--- src/rtl/reg_bank_8x16.sv ---
// rtl/reg_bank_8x16.sv - 8x16 register bank with write port and sequenced clear
module reg_bank_8x16 #(
    parameter int               WIDTH   = 16,
    parameter logic [WIDTH-1:0] CLR_VAL = '0
) (
    input  logic             clk,
    input  logic             rst_n,
    input  logic             we,
    input  logic [2:0]       waddr,
    input  logic [WIDTH-1:0] wdata,
    output logic             wr_ack,
    input  logic             clr_req,
    output logic             busy,
    output logic             clr_done,
    output logic [WIDTH-1:0] Q0,
    output logic [WIDTH-1:0] Q1,
    output logic [WIDTH-1:0] Q2,
    output logic [WIDTH-1:0] Q3,
    output logic [WIDTH-1:0] Q4,
    output logic [WIDTH-1:0] Q5,
    output logic [WIDTH-1:0] Q6,
    output logic [WIDTH-1:0] Q7
);

    typedef enum logic [1:0] {IDLE, CLEAR, DONE} state_t;

    state_t           state, state_next;
    logic [2:0]       idx, idx_next;
    logic             wr_en;
    logic [2:0]       wr_addr;
    logic [WIDTH-1:0] wr_val;
    logic             wr_ack_next;
    logic [WIDTH-1:0] regs [8];

    // The clear walk and the host write share one register write port.
    always_comb begin
        state_next  = state;
        idx_next    = idx;
        wr_en       = 1'b0;
        wr_addr     = waddr;
        wr_val      = wdata;
        wr_ack_next = 1'b0;
        case (state)
            IDLE, DONE: begin
                if (we) begin
                    wr_en       = 1'b1;
                    wr_ack_next = 1'b1;
                end
                state_next = clr_req ? CLEAR : IDLE;
                idx_next   = 3'd0;
            end
            CLEAR: begin
                wr_en    = 1'b1;
                wr_addr  = idx;
                wr_val   = CLR_VAL;
                idx_next = idx + 3'd1;
                if (idx == 3'd7) begin
                    state_next = DONE;
                end
            end
            default: begin
                state_next = IDLE;
                idx_next   = 3'd0;
            end
        endcase
    end

    always_ff @(posedge clk) begin
        if (!rst_n) begin
            state    <= IDLE;
            idx      <= 3'd0;
            wr_ack   <= 1'b0;
            busy     <= 1'b0;
            clr_done <= 1'b0;
        end else begin
            state    <= state_next;
            idx      <= idx_next;
            wr_ack   <= wr_ack_next;
            // Status lags the state by one edge so it lines up with the register updates.
            busy     <= (state == CLEAR);
            clr_done <= (state == DONE);
        end
    end

    always_ff @(posedge clk) begin
        if (!rst_n) begin
            for (int i = 0; i < 8; i++) begin
                regs[i] <= '0;
            end
        end else if (wr_en) begin
            regs[wr_addr] <= wr_val;
        end
    end

    assign Q0 = regs[0];
    assign Q1 = regs[1];
    assign Q2 = regs[2];
    assign Q3 = regs[3];
    assign Q4 = regs[4];
    assign Q5 = regs[5];
    assign Q6 = regs[6];
    assign Q7 = regs[7];

endmodule
--- config.mk ---
export PLATFORM = ihp-sg13g2
export DESIGN_NAME = reg_bank_8x16
export DESIGN_NICKNAME = d
export VERILOG_FILES = /design/src/rtl/reg_bank_8x16.sv
export SDC_FILE = /design/constraint.sdc
export NUM_CORES = 1
export LEC_CHECK = 0
export ABC_AREA = 1
export BUFFER_PORTS_ARGS = -buffer_cell sg13g2_buf_2
export CAP_MARGIN = 20
export CORE_MARGIN = 20
export CORE_UTILIZATION = 60
export CTS_BUF_LIST = sg13g2_buf_2
export CTS_CLUSTER_SIZE = 5
export DETAILED_ROUTE_END_ITERATION = 8
export MAX_ROUTING_LAYER = Metal4
export PLACE_DENSITY = 0.95
export SLEW_MARGIN = 10
export SYNTH_ARGS = -nofsm -noshare
export SYNTH_HDL_FRONTEND = slang
export SYNTH_SLANG_ARGS = --single-unit
--- constraint.sdc ---
create_clock -name clk -period 2.2 [get_ports clk]
set_clock_uncertainty 0.15 [all_clocks]
set_input_delay 0.11 -clock clk [delete_from_list [all_inputs] [get_ports clk]]
set_output_delay 0.11 -clock clk [all_outputs]
set_load 0.02 [all_outputs]
**After elaboration in Yosys (flattened, before gate mapping)**

Memories as Yosys holds them, arrays and structs flattened.
Index checks and enable logic that the tools add are counted.

- Register bits: 8
- RAM bits: 128
- Input bits: 23
- Logic and storage cells: 30
- Memories: 1

- Add/sub/neg operators: 1
- Equality and inequality tests: 4
- Multiplexer cells: 14
- Reduce and logical (&&, ||, !) cells: 5

Memories:

| name | depth | width | rd ports | clocked after memory_dff | write ports | RTL line | RTL |
|---|---|---|---|---|---|---|---|
| regs | 8 | 16 | 8 | 0 | 8 | 33 | `logic [WIDTH-1:0] regs [8];` |

Operators with widths:

| operator | number |
|---|---|
| $mux W16 | 2 |
| $reduce_or A16 Y1 | 1 |
| $mux W1 | 7 |
| $mux W3 | 2 |
| $pmux W2 S2 | 1 |
| $reduce_and A2 Y1 | 2 |
| $add A3 B1 Y3 const B | 1 |
| $eq A3 B3 Y1 const B | 1 |
| $eq A2 B1 Y1 const B | 1 |
| $eq A2 B2 Y1 const B | 1 |
| $logic_not A2 Y1 | 1 |
| $mux W2 | 1 |
| $ne A2 B2 Y1 const B | 1 |
| $pmux W1 S2 | 1 |
| $reduce_or A2 Y1 | 1 |

**Logic depth before layout (Yosys ltp)**

Gate-level depths: netlist of the first run.

- Depth in word-level cells: 8
- Gate-level depth with buffers: 11
- Gate-level depth less buffers: 9

**Worst setup path before layout of the first run**

Ideal clock, no wire load.

- Path type: reg2reg
- Start: reg state[0]
- End: mem regs[2][0]
- Library setup time: 0.119 ns
- Data arrival time: 0.962 ns
- Data required time: 1.931 ns
- Slack: 0.969 ns
- Cell stages (with the launch flop): 11
- Path buffers: 2
- Clock period less this slack: 1.231 ns
- Cells stage by stage: dfrbpq_1 -> inv_2 -> nor2_1 -> buf_4 -> nand2_1 -> nand2_1 -> nor2_1 -> nand2_2 -> buf_8 -> nand3_1 -> nand2_2

RTL lines:

| what | RTL line | RTL |
|---|---|---|
| start, declared | 27 | `state_t state, state_next;` |
| start signal, assigned | 76 | `state <= state_next;` |
| end, declared | 33 |  |

==> results of run 1 <==
## report_power, final
| part | switching, uW | internal, uW | total [uW] |
|---|---|---|---|
| registers | 40.0 | 3470 | 3510 |
| logic | 362 | 161 | 523 |
| clock network | 628 | 448 | 1080 |
## logic make-up (layout without fill, tap and decap cells)
logic type	Yosys count	count (layout)	share of synthesized area (%)
buffers and inverters	66	303	11.1
other	1	136	0.0596
AO/OA/AOI/OAI	2	2	0.149
flip-flops	136	136	54.7
AND/OR/NAND/NOR	446	446	34.0
## registers in the layout, summed over array words and instances, names as in the netlist
register	flops
idx	3
state	2
clr_done	1
wr_ack	1
busy	1
regs	128
## cell type report
type	instances	area, um^2
clock buffers	49	445
tie cells	136	987
flip-flops and latches	136	6660
repair buffers	229	2090
clock inverters	8	43.5
multi-input cells	448	4170
fillers	859	4740
inverters	17	201
## final timing paths
check,start,endpoint,slack [ns],depth (start not counted)
max,state[0],regs[5][5],0.46,10
min,waddr[2],regs[1][5],0.03,8
max reg2reg,state[0],regs[5][5],0.46,10
min reg2reg,regs[7][4],regs[7][4],0.15,2
## stage by stage
| step | hold WS [ns] | util [%] | worst slack, ns | power (uW) | instances |
|---|---|---|---|---|---|
| floorplan | 0.0688 | - | 0.969 | 3950 | 786 |
| global placement | 0.133 | 71.6 | 0.578 | 4050 | 950 |
| detailed placement | 0.139 | 71.6 | 0.510 | 4070 | 950 |
| CTS | 0.00395 | 75.4 | 0.482 | 5100 | 1022 |
| global route | 0.00156 | 75.5 | 0.314 | 5260 | 1023 |
| finish | 0.0270 | 75.5 | 0.461 | 5110 | 1023 |
## layer usage
| layer | part of all wire [%] | GRT usage [%] |
|---|---|---|
| Metal5 | 0 | - |
| Metal2 | 55 | 28.7 |
| Metal4 | 4.2 | 0.457 |
| Metal3 | 41 | 15.9 |
## layout by cell type, fill, tap and decap left out, types with 15 or more instances in the layout
master and n:
nand3_1 130, tiehi 136, nand2_2 170, buf_1 58
buf_2 204, inv_1 15, nor2b_1 16, dlygate4sd3_1 16
dfrbpq_1 136, nand2_1 112
## worst min-delay path, cell delays in order
cell and delay [ns]:
buf_2 0.06, nand2_1 0.05, nand2_1 0.06, nor2_1 0.07
nand2_2 0.10, inv_8 0.04, nand2_2 0.03, nand2_2 0.04
## timing repair
action,4_1_cts,5_1_grt
hold buffers,15,1
setup buffers,0,0
hold endpoints to repair,74,3
==> qor.txt, run 1 <==
sequential fraction of the synthesis area = 54.7%
# clock sinks = 136
layout cell share with drive strength beyond 1 = 38.1%
pins over their fanout limit = 1
Initial DRC Count = 322
Final ANT Viol Nets = 0
Static Leakage = 0.390 uW
Via density = 5.20
Main synth FF type = dfrbpq_1
CP required = 2.34 ns
CP max-delay cell = dfrbpq_1
Design Area, Final = 14600 um^2
Setup-failing EPs final = 0
vias in the first global route = 5500
synth warn = 1
FF+latch count, synth = 136
ant diodes = 0
global-route wire length before repair = 40500 um
Area Overhead vs Synth = 19.8%
CP arrival = 1.88 ns
Final Hold Vio Count = 0
slowest stage delay, CP = 0.24 ns
Critical Path Fanout Max = 8
worst-margin pin slew = 0.776 ns
DP HPWL = 20400 um
root buffer cell = buf_2
Metal4 Wirelength = 1140 um
post_cts resized = 0
dpl cell area = 13800 um^2
syn_area_per_cell = 18.7 um^2
Crit. End Element = register
GP Congestion = 0.671
cts bufs inserted = 49
worst skew pair latency = 0.41 ns
Core ar. = 19300 um^2
unrepaired setup endpoints after global routing = false
Top delay family on crit path = simple AND/OR/NAND/NOR gates
clk buf depth = 3
H-tree depth = 5
tap cells = 0
Mapped Cells = 651
area of the die = 33300 um^2
PwrDens = 350 nW/um^2
min-delay worst type = primary input to register
Crit Path Class = register to register
total track usage = 15.1%
DR WL Metal3 = 11100 um
TritonCTS clock tree = built
Detailed Routing Iterations Pass 1 = 4
failing checks = max-fanout violations
WL Metal2 = 14900 um
CP Cell Sequence = inv_2, nor2_1, nand2b_1, nand2_1, nor2_2, nand2_2, buf_1, buf_1, nand3_1, nand2_2
site row count = 36
pin count of the biggest net entering global routing = 17
WL per Instance = 26.6 um
max_slew headroom = 69.0%
Max Clk Rate = 0.575 GHz
CP Launch Type = register
minimum clock period after layout = 1.74 ns
Die W = 183 um
via count = 5320
Max Cap Violations = 0
Mapped Area = 12200 um^2
Final Max Slew Viols = 0
outcome = complete, but fails checks
top post-synthesis cells by area = dfrbpq_1, nand2_2, nand3_1
most frequent cell after synthesis = nand2_2
top cells by count, synth = nand2_2, dfrbpq_1, nand3_1
io pins = 154
Worst IR Drop VDD = 4.95 mV
Remaining DRCs = 0
CP Buf/Inv Count = 3
final net count = 1040
Port Buffers = 153
Synth top area share = 54.7%
Die Y-Extent = 183 um
grt total ovfl = 0
Clock Pin Slew Worst Setup and Hold Paths = 0.06 ns
Yosys cell types = 22
fin crit share = 79.1%
Initial Util = 63.0%
DRT Wirelength = 27200 um
area leader, netlist = dfrbpq_1
final setup TNS = 0 ns
initial antenna violation count = 0
Note: power is estimated with default switching activity, not from simulation.
==> inputs of run 2 (changes only) <==
- ABC_AREA: 1 -> 0
- CORE_UTILIZATION: 60 -> 56
- clock period: 2.2 -> 1.8 ns (I/O delays scaled with it)
==> run 2 against run 1 <==
Effect of this change: the flow still finishes with violations (max-fanout violations); first-iteration DRC count is 26% lower; sequential share of layout area is 1.2 points higher; critical path depth is 4 lower; non-clock buffer count is 12 lower; largest cell class unchanged.
==> qor.txt, run 2 <==
failing checks = max-fanout violations
pins over their fanout limit = 1 (unchanged)
cts bufs inserted = 49 (unchanged)
Final Hold Vio Count = 0 (unchanged)
top cells by count, synth = and2_1, dfrbpq_1, mux2_1
commonest non-fill, non-tap cell in the layout = buf_2
worst skew pair latency = 0.42 ns (about the same)
CP Launch Type = register
area leader, netlist = dfrbpq_1
FF+latch count, synth = 136 (unchanged)
sequential fraction of the synthesis area = 58.1% (+3.5 points)
Via density = 5.33 (+2.4%)
DRT Wirelength = 25300 um (-6.8%)
Worst Hold Path EP = regs[6][0]
Initial Util = 57.5% (-5.6 points)
tap cells = 0 (unchanged)
outcome = complete, but fails checks
Biggest register = regs
Detailed Routing Iterations Pass 1 = 4 (unchanged)
CP required = 1.95 ns (-0.39 ns)
GP Congestion = 0.674 (+0.43%)
Crit. End Element = register
ant diodes = 0 (unchanged)
Mapped Area = 11500 um^2 (-6.0%)
via count = 4580 (-14%)
Final Max Slew Viols = 0 (unchanged)
fin crit share = 87.4% (+8.3 points)
most frequent CP cell = buf_1
WL per Instance = 29.5 um (+11%)
CP max-delay cell = buf_1
Clock Pin Slew Worst Setup and Hold Paths = 0.06 ns (about the same)
top sig layer = Metal4
dpl cells = 782 (-18%)
max reg flops = 128 (unchanged)
max_slew headroom = 87.3% (+18 points)
DR WL Metal3 = 10000 um (-10%)
vias in the first global route = 4809 (-13%)
Worst R2R Setup Slack = 0.23 ns (-0.23 ns)
slowest stage delay, CP = 0.24 ns (about the same)
syn_area_per_cell = 22.8 um^2 (+22%)
site row count = 37 (+2.8%)
Remaining DRCs = 0 (unchanged)
min-delay worst type = primary input to register
Main synth FF type = dfrbpq_1
Design Area, Final = 14200 um^2 (-2.5%)
post_cts resized = 0 (unchanged)
Post-CTS Setup Repair Bufs = 0 (unchanged)
io pins = 154 (unchanged)
total track usage = 14.1% (-0.99 points)
Yosys cell types = 22 (unchanged)
Max Clk Rate = 0.636 GHz (+11%)
most frequent cells in the layout = buf_2, and2_1, dfrbpq_1, tiehi, mux2_1
worst-margin pin slew = 0.319 ns (-0.457 ns)
DP HPWL = 19200 um (-6.0%)
grt total ovfl = 0 (unchanged)
top post-synthesis cells by area = dfrbpq_1, mux2_1, and2_1
root buffer cell = buf_2
Mapped Cells = 502 (-23%)
initial antenna violation count = 0 (unchanged)
CP Cell Sequence = nor2b_2, a22oi_1, nor2b_1, buf_1, buf_1, mux2_1
Final ANT Viol Nets = 0 (unchanged)
reg2reg start = state[0]
H-tree depth = 5 (unchanged)
Static Leakage = 0.453 uW (+16%)
Die W = 183 um (+0.29%)
Initial DRC Count = 237 (-26%)
Max Cap Violations = 0 (unchanged)
TritonCTS clock tree = built
Area Overhead vs Synth = 24.2%
Port Buffers = 153 (unchanged)
most frequent cell after synthesis = and2_1
Worst Setup SP = state[0]
pin count of the biggest net entering global routing = 17 (unchanged)
Min-Delay Startpoint = waddr[1]
r2r endpoint = regs[0][13]
CP arrival = 1.72 ns (-0.16 ns)
synth warn = 1 (unchanged)
Critical Path Fanout Max = 8 (unchanged)
Crit Path Class = register to register
# clock sinks = 136 (unchanged)
Regs by FF count = regs (128), idx (3), state (2)
worst hold path cell count = 5 (-3)
layout cell share with drive strength beyond 1 = 24.3% (-14 points)
PwrDens = 423 nW/um^2 (+21%)
Synth top area share = 58.1% (+3.5 points)
dpl cell area = 13400 um^2 (-3.2%)
Worst IR Drop VDD = 3.89 mV (-21%)
global-route wire length before repair = 37700 um (-6.9%)
Metal4 Wirelength = 771 um (-32%)
final net count = 877 (-16%)
unrepaired setup endpoints after global routing = false
Die Y-Extent = 183 um (+0.29%)
Top delay family on crit path = buffers and inverters
CP Buf/Inv Count = 2 (-1)
area of the die = 33500 um^2 (+0.58%)
worst r2r path cells = 6 (-4)
clk buf depth = 3 (unchanged)
Core ar. = 19900 um^2 (+3.1%)
# hold bufs at CTS = 21 (+6)
Setup-failing EPs final = 0 (unchanged)
minimum clock period after layout = 1.57 ns (-0.166 ns)
final setup TNS = 0 ns (unchanged)
Final Instance Count excl. Fillers = 860 (-16%)
WL Metal2 = 14500 um (-2.5%)
[run 2: stage by stage]
step                util, %  hold WS (ns)  power [uW]  setup slack [ns]
floorplan                 -        0.0265        4620             0.608
global placement       67.2         0.106        4720             0.348
detailed placement     67.2         0.110        4740             0.276
CTS                    71.4        0.0224        5990             0.254
global route           71.4       0.00117        6190             0.169
finish                 71.4        0.0318        6020             0.227
[run 2: how the worst max path moves through the flow]
stage               depth (start not counted)          end
CTS                                         6  regs[0][13]
global placement                            6  regs[0][14]
global route                                6  regs[0][13]
floorplan                                   6   regs[0][5]
finish                                      6  regs[0][13]
detailed placement                          6  regs[0][11]
[run 2: cell families (layout without fill, tap and decap cells)]
kind of cell | after synthesis | in the layout | share of synthesized area [%]
AO/OA/AOI/OAI | 7 | 7 | 0.664
other | 1 | 136 | 0.0633
AND/OR/NAND/NOR | 170 | 170 | 13.4
buffers and inverters | 56 | 279 | 6.86
flip-flops | 136 | 136 | 58.1
XOR/XNOR | 2 | 2 | 0.253
multiplexers | 130 | 130 | 20.6
[run 2: power breakdown]
group          switching, uW  internal, uW
clock network            765           548
logic                    275           221
registers               34.1          4180
total                   1070          4950
[run 2: final cells by class]
class                           instances  area, um^2
Sequential cell                       136        6660
Fill cell                             857        5700
Multi-Input combinational cell        309        4000
Timing Repair Buffer                  217        2070
Tie cell                              136         987
Clock buffer                           49         445
Clock inverter                          8        43.5
Inverter                                5        27.2
[run 2: tightest hold or removal path, delay by kind of cell]
kind | cells | cell delay (ns)
multiplexers | 2 | 0.26
AND/OR/NAND/NOR | 2 | 0.16
buffers and inverters | 1 | 0.08
[run 2: routing by layer]
| layer | track usage (%) | vias to the layer above |
|---|---|---|
| Metal1 | - | 2314 |
| Metal2 | 28.1 | 2145 |
| Metal3 | 14.2 | 121 |
| Metal4 | 0.0941 | 0 |
| Metal5 | - | - |
